==> src/rtl/rx_packet_decoder.sv <==
// Decodes USB-style packets popped from the receiver FIFO: PID check, token fields with CRC5,
// data payload with CRC bytes stripped. Define RX_CRC16_CHECK_EN to also check the data CRC16.
module rx_packet_decoder (
  input  logic       clk,
  input  logic       rst,
  input  logic       fifo_empty,
  input  logic [7:0] fifo_data,
  input  logic       rcving,
  input  logic       r_error,
  output logic       fifo_r_enable,
  output logic [3:0] pid,
  output logic       pid_valid,
  output logic [6:0] tok_addr,
  output logic [3:0] tok_endp,
  output logic       tok_valid,
  output logic [7:0] data_out,
  output logic       data_valid,
  output logic       pkt_done,
  output logic       pkt_error
);

  typedef enum logic [2:0] {StIdle, StPid, StTok1, StTok2, StData, StEnd, StDrain} state_e;

  state_e      r_state;
  logic [3:0]  r_pid;
  logic        r_pid_valid;
  logic [6:0]  r_tok_addr;
  logic [3:0]  r_tok_endp;
  logic        r_tok_valid;
  logic [7:0]  r_data_out;
  logic        r_data_valid;
  logic        r_pkt_done;
  logic        r_pkt_error;
  logic [7:0]  r_tok_lo;
  logic [7:0]  r_buf0;
  logic [7:0]  r_buf1;
  logic [1:0]  r_cnt;

  logic        w_pop;
  logic        w_eop;
  logic        w_pid_ok;
  logic        w_crc5_ok;
  logic        w_crc16_ok;
  logic [15:0] w_tok_word;

  // Reflected CRC5 register after shifting in the 11 token field bits, LSB first.
  function automatic logic [4:0] crc5_reg(input logic [10:0] d);
    logic [4:0] c;
    c = 5'h1f;
    for (int i = 0; i < 11; i++) begin
      if (c[0] ^ d[i]) c = (c >> 1) ^ 5'h14;
      else             c = c >> 1;
    end
    return c;
  endfunction

  assign w_pop = !rst && !fifo_empty &&
                 (r_state == StPid || r_state == StTok1 || r_state == StTok2 ||
                  r_state == StData || r_state == StDrain);
  assign w_eop      = !rcving && fifo_empty;
  assign w_pid_ok   = (fifo_data[7:4] == ~fifo_data[3:0]);
  assign w_tok_word = {fifo_data, r_tok_lo};
  assign w_crc5_ok  = (w_tok_word[15:11] == ~crc5_reg(w_tok_word[10:0]));

`ifdef RX_CRC16_CHECK_EN
  logic [15:0] r_crc16;

  function automatic logic [15:0] crc16_next(input logic [15:0] c_in, input logic [7:0] d);
    logic [15:0] c;
    c = c_in;
    for (int i = 0; i < 8; i++) begin
      if (c[0] ^ d[i]) c = (c >> 1) ^ 16'ha001;
      else             c = c >> 1;
    end
    return c;
  endfunction

  // Buffer holds the trailing CRC bytes at end of packet: newest is the high byte.
  assign w_crc16_ok = ({r_buf0, r_buf1} == ~r_crc16);

  always_ff @(posedge clk) begin
    if (rst) begin
      r_crc16 <= '0;
    end else if (r_state == StIdle) begin
      r_crc16 <= 16'hffff;
    end else if (r_state == StData && w_pop && !r_error && r_cnt == 2'd2) begin
      r_crc16 <= crc16_next(r_crc16, r_buf1);
    end
  end
`else
  assign w_crc16_ok = 1'b1;
`endif

  always_ff @(posedge clk) begin
    if (rst) begin
      r_state      <= StIdle;
      r_pid        <= '0;
      r_pid_valid  <= 1'b0;
      r_tok_addr   <= '0;
      r_tok_endp   <= '0;
      r_tok_valid  <= 1'b0;
      r_data_out   <= '0;
      r_data_valid <= 1'b0;
      r_pkt_done   <= 1'b0;
      r_pkt_error  <= 1'b0;
      r_tok_lo     <= '0;
      r_buf0       <= '0;
      r_buf1       <= '0;
      r_cnt        <= '0;
    end else begin
      r_pid_valid  <= 1'b0;
      r_tok_valid  <= 1'b0;
      r_data_valid <= 1'b0;
      r_pkt_done   <= 1'b0;
      r_pkt_error  <= 1'b0;
      if (r_state != StIdle && r_error) begin
        r_state <= StDrain;
      end else begin
        case (r_state)
          StIdle: begin
            r_cnt <= '0;
            if (!fifo_empty) r_state <= StPid;
          end
          StPid: begin
            if (w_pop) begin
              if (w_pid_ok) begin
                r_pid       <= fifo_data[3:0];
                r_pid_valid <= 1'b1;
                case (fifo_data[3:0])
                  4'h1, 4'h9, 4'h5, 4'hd: r_state <= StTok1;
                  4'h3, 4'hb:             r_state <= StData;
                  4'h2, 4'ha, 4'he:       r_state <= StEnd;
                  default:                r_state <= StDrain;
                endcase
              end else begin
                r_state <= StDrain;
              end
            end
          end
          StTok1: begin
            if (w_pop) begin
              r_tok_lo <= fifo_data;
              r_state  <= StTok2;
            end else if (w_eop) begin
              r_pkt_error <= 1'b1;
              r_state     <= StIdle;
            end
          end
          StTok2: begin
            if (w_pop) begin
              r_tok_addr <= w_tok_word[6:0];
              r_tok_endp <= w_tok_word[10:7];
              if (w_crc5_ok) begin
                r_tok_valid <= 1'b1;
                r_state     <= StEnd;
              end else begin
                r_state <= StDrain;
              end
            end else if (w_eop) begin
              r_pkt_error <= 1'b1;
              r_state     <= StIdle;
            end
          end
          StData: begin
            if (w_pop) begin
              r_buf0 <= fifo_data;
              r_buf1 <= r_buf0;
              if (r_cnt == 2'd2) begin
                r_data_out   <= r_buf1;
                r_data_valid <= 1'b1;
              end else begin
                r_cnt <= r_cnt + 2'd1;
              end
            end else if (w_eop) begin
              if (r_cnt == 2'd2 && w_crc16_ok) r_pkt_done  <= 1'b1;
              else                             r_pkt_error <= 1'b1;
              r_state <= StIdle;
            end
          end
          StEnd: begin
            if (w_eop) begin
              r_pkt_done <= 1'b1;
              r_state    <= StIdle;
            end else if (!fifo_empty) begin
              r_state <= StDrain;
            end
          end
          StDrain: begin
            if (w_eop) begin
              r_pkt_error <= 1'b1;
              r_state     <= StIdle;
            end
          end
          default: r_state <= StIdle;
        endcase
      end
    end
  end

  assign fifo_r_enable = w_pop;
  assign pid           = r_pid;
  assign pid_valid     = r_pid_valid;
  assign tok_addr      = r_tok_addr;
  assign tok_endp      = r_tok_endp;
  assign tok_valid     = r_tok_valid;
  assign data_out      = r_data_out;
  assign data_valid    = r_data_valid;
  assign pkt_done      = r_pkt_done;
  assign pkt_error     = r_pkt_error;

endmodule
==> config.mk <==
export PLATFORM = ihp-sg13g2
export DESIGN_NAME = rx_packet_decoder
export DESIGN_NICKNAME = d
export VERILOG_FILES = /design/src/rtl/rx_packet_decoder.sv
export SDC_FILE = /design/constraint.sdc
export NUM_CORES = 1
export LEC_CHECK = 0
export BUFFER_PORTS_ARGS = -buffer_cell sg13g2_buf_2
export CORE_UTILIZATION = 35
export DETAILED_ROUTE_END_ITERATION = 7
export GPL_ROUTABILITY_DRIVEN = 1
export PLACE_DENSITY_LB_ADDON = 0.1
export SLEW_MARGIN = 10
export SYNTH_ARGS = -nofsm -noshare
export SYNTH_HDL_FRONTEND = slang
export SYNTH_SLANG_ARGS = --single-unit
==> constraint.sdc <==
create_clock -name clk -period 1.5 [get_ports clk]
set_clock_uncertainty 0.15 [all_clocks]
set_input_delay 0.15 -clock clk [delete_from_list [all_inputs] [get_ports clk]]
set_output_delay 0.15 -clock clk [all_outputs]
set_load 0.005 [all_outputs]
**Yosys cells after proc, flatten, opt, wreduce, memory -nomap -nowiden**

Memory sizes are Yosys's and may differ from the RTL's.
Cells that the tools add are included.

- Bits in registers: 57
- Word-level logic and storage cells: 128
- Memories kept: 1
- RAM bits: 0
- Latch bits: 0
- Bits in read-only memories: 48

- $mul: 0
- Shift operators: 0
- $add $sub $neg: 1
- Magnitude comparators: 0
- Bitwise operators: 27
- Reductions and logical operators: 27
- Muxes and demuxes: 38
- Divide/modulo/power cells: 0
- Equal/unequal tests: 19

Memories:

| memory | words | bits a word | read ports | clocked after memory_dff | wr ports | line | source |
|---|---|---|---|---|---|---|---|
| (name not given) | 16 | 3 | 1 | 0 | 0 | 129 | `case (fifo_data[3:0])` |

Operators by type and width:

| kind | number |
|---|---|
| $mux W5 | 11 |
| $mux W3 | 10 |
| $pmux W3 S7 | 1 |
| $not A1 Y2 | 10 |
| $reduce_and A4 Y1 | 5 |
| $reduce_or A4 Y1 | 3 |
| $mux W1 | 10 |
| $ne A2 B2 Y1 const B | 5 |
| $xor A1 B1 Y1 | 10 |
| $eq A3 B3 Y1 const B | 3 |
| $reduce_and A3 Y1 | 3 |
| $eq A3 B2 Y1 const B | 2 |
| $mux W2 | 3 |
| $ne A3 B2 Y1 const B | 2 |
| $ne A3 B3 Y1 const B | 2 |
| $eq A5 B5 Y1 | 1 |
| $not A1 Y1 | 5 |
| $not A5 Y5 | 1 |
| $eq A4 B4 Y1 | 1 |
| $logic_and A1 B1 Y1 | 4 |
| $logic_or A1 B1 Y1 | 4 |
| $ne A4 B4 Y1 const B | 1 |
| $not A4 Y4 | 1 |
| $pmux W2 S2 | 1 |
| other kinds (10) | 13 |

**Longest topological paths before layout**

Gate-level depths: netlist of run 1.

- Word-level depth: 27
- Gate-level depth with buffers: 9
- Depth with buffers taken out: 6

**Worst setup path before layout of run 1**

OpenSTA, ideal clock, no wires.

- Kind: reg2reg
- Start: register r_state[2]
- End: register r_state[2]
- Cell stages (with the launch flop): 7
- Library setup time: 0.139 ns
- Clock period less this slack: 1.223 ns
- Required time: 1.211 ns
- Slack: 0.277 ns
- Arrival time: 0.935 ns
- Path through: dfrbpq_1 > buf_4 > inv_1 > mux2_1 > a221oi_1 > a221oi_1 > a221oi_1

- Longest elaborated chain between the ends: 9

RTL lines:

| item | line | source |
|---|---|---|
| start, declared | 24 | `state_e r_state;` |
| start signal, assigned | 96 | `r_state <= StIdle;` |
| start signal, assigned | 117 | `r_state <= StDrain;` |
| start signal, assigned | 122 | `if (!fifo_empty) r_state <= StPid;` |
| $eq A3 B1 Y1 / $eq A3 B2 Y1 (equally long branches) | 58, 119 |  |
| $logic_or A1 B1 Y1 (3 in a row) | 58 | `(r_state == StPid \|\| r_state == StTok1 \|\| r_state == StTok2 \|\|` |
| $logic_or A1 B1 Y1 | 59 | `r_state == StData \|\| r_state == StDrain);` |
| $logic_and A1 B1 Y1 | 57 | `assign w_pop = !rst && !fifo_empty &&` |
| $mux W3 (on tied branches) | 150, 141 |  |
| $pmux W3 S7 | 119 | `case (r_state)` |
| $mux W3 | 116 | `if (r_state != StIdle && r_error) begin` |

Parallel ways exist; a longest one is shown, timed or not. The select of a mux whose other input is x is not followed.
A chain may end at the register's enable or synchronous reset.

**Worst setup path in the final report of run 1**

- Start: input rst
- End: register r_state[2]

- Longest elaborated chain between the ends: 6

RTL lines:

| item | line | source |
|---|---|---|
| start, declared | 5 | `input logic rst,` |
| $logic_not A1 Y1 | 57 |  |
| $logic_and A1 B1 Y1 (2 in a row) | 57 |  |
| $mux W3 (on tied branches) | 150, 141 |  |
| $pmux W3 S7 | 119 |  |
| $mux W3 | 116 |  |
| end signal, assigned | 117 |  |
| end signal, assigned | 122 |  |
| end signal, assigned | 155 | `r_state <= StEnd;` |

Parallel ways exist; a longest one is shown, timed or not.

==> results of run 1 <==
-- how the worst min path moves through the flow --
stage | endpoint | slack (ps) | depth (start not counted)
global placement | data_out[4] | 130 | 2
global route | data_out[4] | 50 | 6
finish | data_out[4] | 40 | 6
detailed placement | r_buf1[1] | 140 | 2
floorplan | r_buf0[2] | 110 | 2
CTS | data_out[4] | 30 | 6
-- where the power goes --
part	internal, W	switching, W
Clock	0.000816	0.000475
Combinational	0.000222	0.000298
Sequential	0.00213	0.0000376
Total	0.00317	0.000810
-- cells in the final DEF, fill, tap and decap left out, types with 8 or more instances in the layout --
master / n
dfrbpq_1: 55
o21ai_1: 24
nand2b_1: 8
tiehi: 57
and2_1: 12
dlygate4sd3_1: 11
buf_8: 17
a21oi_1: 45
xnor2_1: 16
nand2_1: 68
inv_1: 14
buf_1: 26
mux2_1: 13
nor2_1: 13
buf_2: 46
-- metrics by stage --
step                      power (W)  cell area (um2)
after floorplan             0.00253             5850
after global placement      0.00266             6290
after detailed placement    0.00265             6290
after CTS                   0.00398             6900
after global routing        0.00416             6950
final                       0.00398             6950
-- cells by family (layout without fill, tap and decap cells) --
kind of cell | after synthesis | count (layout) | share of synthesized area (%)
xor+xnor | 23 | 23 | 6.13
flops | 57 | 57 | 51.3
simple gates | 134 | 134 | 20.6
compound gates | 76 | 76 | 13.2
other cells | 1 | 57 | 0.133
mux | 13 | 13 | 4.33
buf+inv | 27 | 118 | 4.36
-- flip-flops by register name, summed over array words and instances, names as in the netlist --
name	count
data_out	8
data_valid	1
pid	4
pid_valid	1
pkt_done	1
pkt_error	1
r_buf0	8
r_buf1	8
r_cnt	2
r_state	3
r_tok_lo	8
tok_addr	7
tok_endp	4
tok_valid	1
-- critical path, cell delays in order --
cell           delay, ps
dlygate4sd3_1        340
buf_2                110
buf_1                160
a21oi_1              100
mux2_1               130
a221oi_1             260
a221oi_1              90
a221oi_1             170
-- layout make-up --
type                       instances  area, um2  share of cell area [%]
sequential                        57       2800                    40.3
clock buffer                      17        392                    5.64
multi-input combinational        246       2420                    34.8
timing repair buffer              86        838                    12.1
inverter                           8       49.0                   0.705
clock inverter                     7       38.1                   0.549
tie                               57        414                    5.96
-- layer usage --
| metal | vias to the layer above | global-route usage [%] | part of all wire (%) |
|---|---|---|---|
| Metal2 | 1104 | 15.6 | 57 |
| Metal5 | - | 0 | 0 |
| Metal4 | 0 | 0.124 | 1.1 |
| Metal1 | 1392 | - | - |
| Metal3 | 24 | 9.18 | 42 |
-- timing repair --
item | 4_1_cts | 5_1_grt
setup buffers | 0 | 1
hold buffers | 11 | 0
pin swaps | 0 | 0
endpoints found under the hold margin | 20 | 0
gates resized for setup | 2 | 7
setup endpoints to repair | 1 | 4
cloned | 0 | 0
==> flow_metrics.env, run 1 <==
export IMPL_worst_pin_slew_ps=258
export IMPL_post_synth_top_count_cell="nand2_1"
export IMPL_grt_setup_unrepaired="false"
export IMPL_die_x_um=160
export IMPL_cts_root_buffer="buf_4"
export IMPL_ys_warn_count=1
export IMPL_die_height_um=160
export IMPL_grt_start_max_net_pins=17
export IMPL_fill_cells=965
export IMPL_antenna_found_initial=0
export IMPL_maxSlewViolCount=0
export IMPL_ir_drop_mv=5.41
export IMPL_rows=32
export IMPL_dr_wl_metal3_um=4510
export IMPL_rrSetupSlack_ps=120
export IMPL_final_util_pct=46.2
export IMPL_violations="max-fanout violations"
export IMPL_p_leak_nw=529
export IMPL_insertedDiodeCount=0
export IMPL_cts_tree="built"
export IMPL_synth_cell_types=31
export IMPL_layout_nets=486
export IMPL_wl_metal2_um=6050
export IMPL_synth_avg_cell_area_um2=16.5
export IMPL_fmax_mhz=679
export IMPL_grt_pass1_vias=2755
export IMPL_drive_gt1_share_pct=15.9
export IMPL_min_delay_start="r_error"
export IMPL_cp_startpoint="rst"
export IMPL_num_vias=2520
export IMPL_syn_area_um2=5450
export IMPL_routabilityCongestion=0.475
export IMPL_ant_nets=0
export IMPL_r2r_start="r_tok_lo[0]"
export IMPL_taps=0
export IMPL_setup_viol=0
export IMPL_required_ps=1530
export IMPL_dp_hpwl_um=8070
export IMPL_fin_cells=478
export IMPL_reg2regPathDepth=6
export IMPL_worstSetupEndpoint="r_state[2]"
export IMPL_drv_fanout=1
export IMPL_overflow=0
export IMPL_worst_setup_path_type="in -> reg"
export IMPL_clock_latency_ps=330
export IMPL_clockBufferDepth=2
export IMPL_crit_arrival_ps=1510
export IMPL_core_area_um2=15000
export IMPL_dieArea_um2=25500
export IMPL_globalRouteTotalUtil_pct=6.04
export IMPL_viasPerCell=5.27
export IMPL_clk_pin_slew_ps=30
export IMPL_firstDrtPassIters=4
export IMPL_setup_tns_ps=0
export IMPL_drt_initial_drc_count=112
export IMPL_numCtsBuffers=17
export IMPL_ys_flop_type="dfrbpq_1"
export IMPL_drc=0
export IMPL_hold_ws_ps=45.0
export IMPL_p_per_area_nw_per_um2=573
export IMPL_wl_metal4_um=116
export IMPL_synth_seq_cells=57
export IMPL_max_cap_viol_count=0
export IMPL_syn_inst=331
export IMPL_synth_area_leaders="dfrbpq_1 51%, nand2_1 9.1%, a21oi_1 7.7%, mux2_1 4.3%, xnor2_1 4.3%"
export IMPL_relSlewSlack_pct=89.7
export IMPL_start_kind="input port"
export IMPL_ctsHtreeMaxLevel=4
export IMPL_start_util_pct=36.2
export IMPL_wire_per_inst_um=22.3
export IMPL_io_pins=42
export IMPL_crit_fanout=6
export IMPL_synthTopCellsByCount="68 x nand2_1, 57 x dfrbpq_1, 46 x a21oi_1"
export IMPL_end_kind="register"
export IMPL_port_buffers=41
export IMPL_cts_sinks=57
export IMPL_grt_pass1_wl_um=17500
export IMPL_setup_slack_ps=26.6
export IMPL_totalWireLength_um=10700
export IMPL_place_inst=442
export IMPL_dp_slack_ps=79.2
export IMPL_yosysTopAreaCell="dfrbpq_1"
export IMPL_finalHoldViolations=0
export IMPL_area_growth_pct=27.5
export IMPL_layout_worst_path_cycle_share_pct=98.2
export IMPL_status="finished with violations"
export IMPL_r2r_end="tok_valid"
export IMPL_layout_min_cycle_time_ps=1470
export IMPL_hold_path_class="in -> reg"
export IMPL_synth_top_area_share_pct=51.3
export IMPL_synth_seq_area_share_pct=51.3
(Power assumes the default switching activity.)
==> run 2, diff against run 1 <==
--- a/config.mk
+++ b/config.mk
@@ -6,6 +6,7 @@
 export NUM_CORES = 1
 export LEC_CHECK = 0
 export BUFFER_PORTS_ARGS = -buffer_cell sg13g2_buf_2
+export CORE_MARGIN = 24
 export CORE_UTILIZATION = 35
 export DETAILED_ROUTE_END_ITERATION = 7
 export GPL_ROUTABILITY_DRIVEN = 1
==> run 2 against run 1 <==
- the run still ends with max-fanout violations unresolved
- fmax grew 1.1%
- via count increased by 1.3%
- utilization is essentially flat
- critical endpoint is now fifo_r_enable
- largest cell class unchanged
- final area is 0.10% higher
- critical path type is now in -> out
- worst hold slack worse by 13 ps
- sequential share of layout area decreased by 0.068 points
- setup slack better by 16 ps
==> flow_metrics.env, run 2 (synthesis results as in run 1) <==
export IMPL_clk_pin_slew_ps=30
export IMPL_relSlewSlack_pct=90.8
export IMPL_violations="max-fanout violations"
export IMPL_start_util_pct=36.2
export IMPL_viasPerCell=5.29
export IMPL_drv_fanout=1
export IMPL_worst_pin_slew_ps=230
export IMPL_p_leak_nw=526
export IMPL_layout_nets=491
export IMPL_num_vias=2553
export IMPL_die_x_um=173
export IMPL_totalWireLength_um=10800
export IMPL_grt_pass1_vias=2854
export IMPL_overflow=0
export IMPL_layout_worst_path_cycle_share_pct=97.2
export IMPL_hold_path_class="in -> reg"
export IMPL_numCtsBuffers=17
export IMPL_grt_start_max_net_pins=17
export IMPL_firstDrtPassIters=4
export IMPL_cts_root_buffer="buf_4"
export IMPL_crit_fanout=8
export IMPL_rows=32
export IMPL_finalHoldViolations=0
export IMPL_dp_slack_ps=86.5
export IMPL_setup_viol=0
export IMPL_io_pins=42
export IMPL_ant_nets=0
export IMPL_max_cap_viol_count=0
export IMPL_ir_drop_mv=4.76
export IMPL_worst_setup_path_type="in -> out"
export IMPL_status="finished with violations"
export IMPL_crit_arrival_ps=1160
export IMPL_layout_common_cells="68 x nand2_1, 57 x tiehi, 56 x dfrbpq_1"
export IMPL_p_per_area_nw_per_um2=570
export IMPL_layout_min_cycle_time_ps=1460
export IMPL_start_kind="input port"
export IMPL_clock_latency_ps=330
export IMPL_wl_metal4_um=118
export IMPL_antenna_found_initial=0
export IMPL_globalRouteTotalUtil_pct=5.34
export IMPL_insertedDiodeCount=0
export IMPL_fill_cells=957
export IMPL_wire_per_inst_um=22.3
export IMPL_setup_tns_ps=0
export IMPL_cts_tree="built"
export IMPL_dp_hpwl_um=8630
export IMPL_dieArea_um2=29800
export IMPL_required_ps=1200
export IMPL_cts_sinks=57
export IMPL_grt_setup_unrepaired="false"
export IMPL_end_kind="primary output"
export IMPL_drc=0
export IMPL_layout_commonest_cell="nand2_1"
export IMPL_rrSetupSlack_ps=80
export IMPL_drive_gt1_share_pct=15.1
export IMPL_maxSlewViolCount=0
export IMPL_area_growth_pct=27.6
export IMPL_setup_slack_ps=42.5
export IMPL_drt_initial_drc_count=120
export IMPL_clockBufferDepth=2
export IMPL_dr_wl_metal3_um=4810
export IMPL_grt_pass1_wl_um=17700
export IMPL_core_area_um2=15000
export IMPL_routabilityCongestion=0.466
export IMPL_die_height_um=173
export IMPL_wl_metal2_um=5850
export IMPL_fmax_mhz=686
export IMPL_taps=0
export IMPL_ctsHtreeMaxLevel=4
export IMPL_port_buffers=41
run 2: cell count changes in the layout (fill, tap and decap cells not counted), sizes merged:
cell,delta
buf,+7
dlygate4sd3,-2
run 2: worst paths after layout:
check | startpoint | to | depth (start not counted)
setup / recovery | fifo_empty | fifo_r_enable | 7
hold / removal | fifo_data[2] | r_buf0[2] | 4
setup reg to reg | r_tok_lo[4] | r_state[0] | 6
hold reg to reg | r_buf1[0] | data_out[0] | 2
run 2: routing by layer:
metal / GRT usage [%] / part of all wire, % / up-vias
Metal1: - / - / 1402
Metal2: 13.2 / 54 / 1138
Metal3: 8.68 / 45 / 13
Metal4: 0 / 1.1 / 0
Metal5: 0 / 0 / -
run 2: where the power goes:
part	internal [W]	total (W)	switching [W]
sequential	0.00213	0.00217	0.0000413
combinational	0.000216	0.000510	0.000294
clock	0.000815	0.00128	0.000463
run 2: repair_timing:
item	4_1_cts	5_1_grt
setup buffers	0	2
cloned	0	0
gates resized for setup	1	7
endpoints found under the setup margin	1	9
hold buffers	9	0
pin swaps	0	3
endpoints found under the hold margin	19	0
run 2: worst max-delay path: stages:
cell and delay [ps]:
dlygate4sd3_1 360, buf_2 110, or2_1 120, buf_1 110, or2_1 130, a21oi_1 80
buf_2 90
run 2: layout make-up:
| type | instances | area, um2 | area share, % |
|---|---|---|---|
| clock buffer | 17 | 392 | 5.64 |
| timing repair buffer | 91 | 846 | 12.2 |
| multi-input combinational | 246 | 2420 | 34.8 |
| sequential | 57 | 2790 | 40.2 |
| inverter | 8 | 49.0 | 0.705 |
| tie | 57 | 414 | 5.95 |
| clock inverter | 7 | 38.1 | 0.548 |
run 2: metrics by stage:
step / total power (W) / utilization [%] / instances / hold slack [ps] / area, um2
after global routing: 0.00414 / 46.2 / 483 / 28.8 / 6950
after detailed placement: 0.00267 / 42.1 / 448 / 136 / 6330
after floorplan: 0.00253 / - / 387 / 106 / 5850
after CTS: 0.00398 / 45.9 / 481 / 23.4 / 6900
after global placement: 0.00267 / 42.1 / 448 / 132 / 6330
final: 0.00396 / 46.2 / 483 / 31.8 / 6950
==> run 3, diff against run 2 <==
--- a/config.mk
+++ b/config.mk
@@ -5,7 +5,10 @@
 export SDC_FILE = /design/constraint.sdc
 export NUM_CORES = 1
 export LEC_CHECK = 0
+export ABC_AREA = 1
 export BUFFER_PORTS_ARGS = -buffer_cell sg13g2_buf_2
+export CELL_PAD_IN_SITES_DETAIL_PLACEMENT = 0
+export CELL_PAD_IN_SITES_GLOBAL_PLACEMENT = 2
 export CORE_MARGIN = 24
 export CORE_UTILIZATION = 35
 export DETAILED_ROUTE_END_ITERATION = 7
==> constraint.sdc (replaced) <==
create_clock -name clk -period 1.44 [get_ports clk]
set_clock_uncertainty 0.15 [all_clocks]
set_input_delay 0.144 -clock clk [delete_from_list [all_inputs] [get_ports clk]]
set_output_delay 0.144 -clock clk [all_outputs]
set_load 0.005 [all_outputs]
==> run 3 against run 2 <==
- the run still ends with max-fanout violations unresolved
- largest cell class unchanged
- total power is 8.0% higher
- cell count is 7.2% higher
- clock power is 4% higher
- highest routed layer unchanged
- critical path type is now reg -> reg
==> flow_metrics.env, run 3 <==
export IMPL_worstHoldEndpoint="r_state[2]"
export IMPL_io_pins=42
export IMPL_ir_drop_mv=6.80
export IMPL_synth_seq_cells=57
export IMPL_synth_avg_cell_area_um2=15.0
export IMPL_firstDrtPassIters=4
export IMPL_r2r_start="r_tok_lo[0]"
export IMPL_rrSetupSlack_ps=40
export IMPL_dp_hpwl_um=7960
export IMPL_port_buffers=41
export IMPL_start_kind="register"
export IMPL_synthTopCellsByCount="64 x inv_1, 58 x a21oi_1, 57 x dfrbpq_1"
export IMPL_max_cap_viol_count=0
export IMPL_reg2regPathDepth=10
export IMPL_rows=31
export IMPL_grt_setup_unrepaired="true"
export IMPL_layout_commonest_cell="inv_1"
export IMPL_finalHoldViolations=0
export IMPL_setup_viol=0
export IMPL_total_power_w=0.00428
export IMPL_num_vias=2558
export IMPL_synth_top_area_share_pct=53.0
export IMPL_worst_pin_slew_ps=211
export IMPL_taps=0
export IMPL_maxSlewViolCount=0
export IMPL_drt_initial_drc_count=81
export IMPL_drv_fanout=1
export IMPL_overflow=0
export IMPL_viasPerCell=4.94
export IMPL_relSlewSlack_pct=91.6
export IMPL_final_util_pct=48.9
export IMPL_p_per_area_nw_per_um2=610
export IMPL_cts_sinks=57
export IMPL_status="finished with violations"
export IMPL_dr_wl_metal3_um=4430
export IMPL_drc=0
export IMPL_end_kind="register"
export IMPL_grt_pass1_wl_um=16200
export IMPL_layout_common_cells="71 x inv_1, 58 x a21oi_1, 57 x tiehi"
export IMPL_yosysTopAreaCell="dfrbpq_1"
export IMPL_die_x_um=171
export IMPL_cts_tree="built"
export IMPL_hold_path_class="in -> reg"
export IMPL_ctsHtreeMaxLevel=4
export IMPL_clockBufferDepth=2
export IMPL_dieArea_um2=29100
export IMPL_die_height_um=171
export IMPL_synth_area_leaders="dfrbpq_1 53%, a21oi_1 10%, o21ai_1 9.5%, inv_1 6.6%, xnor2_1 5.0%"
export IMPL_synth_cell_types=26
export IMPL_cts_root_buffer="buf_4"
export IMPL_ant_nets=0
export IMPL_grt_start_max_net_pins=17
export IMPL_crit_fanout=5
export IMPL_worst_setup_path_type="reg -> reg"
export IMPL_p_leak_nw=483
export IMPL_antenna_found_initial=0
export IMPL_wl_metal2_um=5770
export IMPL_syn_area_um2=5270
export IMPL_layout_nets=526
export IMPL_insertedDiodeCount=0
export IMPL_min_delay_start="fifo_data[0]"
export IMPL_synth_seq_area_share_pct=53.0
export IMPL_globalRouteTotalUtil_pct=5.03
export IMPL_violations="max-fanout violations"
export IMPL_crit_arrival_ps=1460
export IMPL_core_area_um2=14300
export IMPL_fin_cells=518
export IMPL_layout_min_cycle_time_ps=1400
export IMPL_place_inst=482
export IMPL_required_ps=1500
export IMPL_clk_pin_slew_ps=30
export IMPL_clock_latency_ps=340
export IMPL_ys_warn_count=1
export IMPL_syn_inst=351
export IMPL_wl_metal4_um=129
export IMPL_r2r_end="r_state[0]"
export IMPL_routabilityCongestion=0.501
export IMPL_ys_flop_type="dfrbpq_1"
export IMPL_grt_pass1_vias=2721
export IMPL_post_synth_top_count_cell="inv_1"
export IMPL_drive_gt1_share_pct=18.1
export IMPL_area_growth_pct=33.0
export IMPL_wire_per_inst_um=19.9
export IMPL_fmax_mhz=714
export IMPL_start_util_pct=36.7
export IMPL_numCtsBuffers=17
export IMPL_layout_worst_path_cycle_share_pct=97.2
export IMPL_hold_path_depth=4
export IMPL_totalWireLength_um=10300
[run 3: kinds of logic after synthesis]
logic type / synth area share (%)
compound gates: 20.6
xor+xnor: 5.23
buf+inv: 9.09
flops: 53.0
other cells: 0.138
simple gates: 12.0
[run 3: area by class of cell]
| cell class | instances | area, um2 |
|---|---|---|
| fillers | 901 | 7330 |
| flip-flops and latches | 57 | 2800 |
| multi-input cells | 213 | 2050 |
| repair buffers | 103 | 973 |
| tie cells | 57 | 414 |
| clock buffers | 17 | 392 |
| inverters | 64 | 348 |
| clock inverters | 7 | 38.1 |
[run 3: timing repair]
| item | 4_1_cts | 5_1_grt |
|---|---|---|
| pin swaps | 0 | 7 |
| hold endpoints to repair | 21 | 1 |
| hold buffers | 9 | 1 |
| setup buffers | 0 | 2 |
| resized for setup | 2 | 21 |
| setup endpoints to repair | 2 | 26 |
[run 3: per-layer routing]
metal | track usage, % | up-vias | part of all wire (%)
Metal2 | 12.6 | 1073 | 56
Metal3 | 8.01 | 25 | 43
Metal4 | 0 | 0 | 1.2
Metal5 | 0 | - | 0
Metal1 | - | 1460 | -
[run 3: critical path: stages (launching register included)]
cell      delay, ps
dfrbpq_2        210
xnor2_1         160
xnor2_1         170
xnor2_1         130
xnor2_1         110
nand2_1          80
nor2_2           60
nand2_2          60
nand2_1          50
nand2_1          60
a21oi_1          60
[run 3: where the power goes]
group	total, W	switching, W	internal, W
combinational	0.000642	0.000396	0.000246
sequential	0.00230	0.0000403	0.00226
clock	0.00133	0.000483	0.000850
[run 3: worst max-delay path by stage]
stage / startpoint / to / slack [ps] / cells past startpoint
3_3_place_gp: r_tok_lo[0] / r_state[0] / 0.2 / 14
3_5_place_dp: r_tok_lo[0] / r_state[0] / -40 / 14
4_1_cts: r_tok_lo[0] / r_state[0] / 10 / 14
2_1_floorplan: r_tok_lo[0] / r_state[0] / 90 / 10
5_1_grt: r_tok_lo[0] / r_state[0] / -80 / 10
6_report: r_tok_lo[0] / r_state[0] / 40 / 10
[run 3: per-stage QoR]
step	setup WS, ps	cell area (um2)	hold slack, ps	TNS (ps)
after floorplan	91.2	5680	46.7	0
after global placement	0.245	6330	124	0
after detailed placement	-42.0	6330	128	-42.0
after CTS	10.8	6910	3.39	0
after global routing	-77.2	7010	1.67	-160
final	40.0	7010	16.7	0
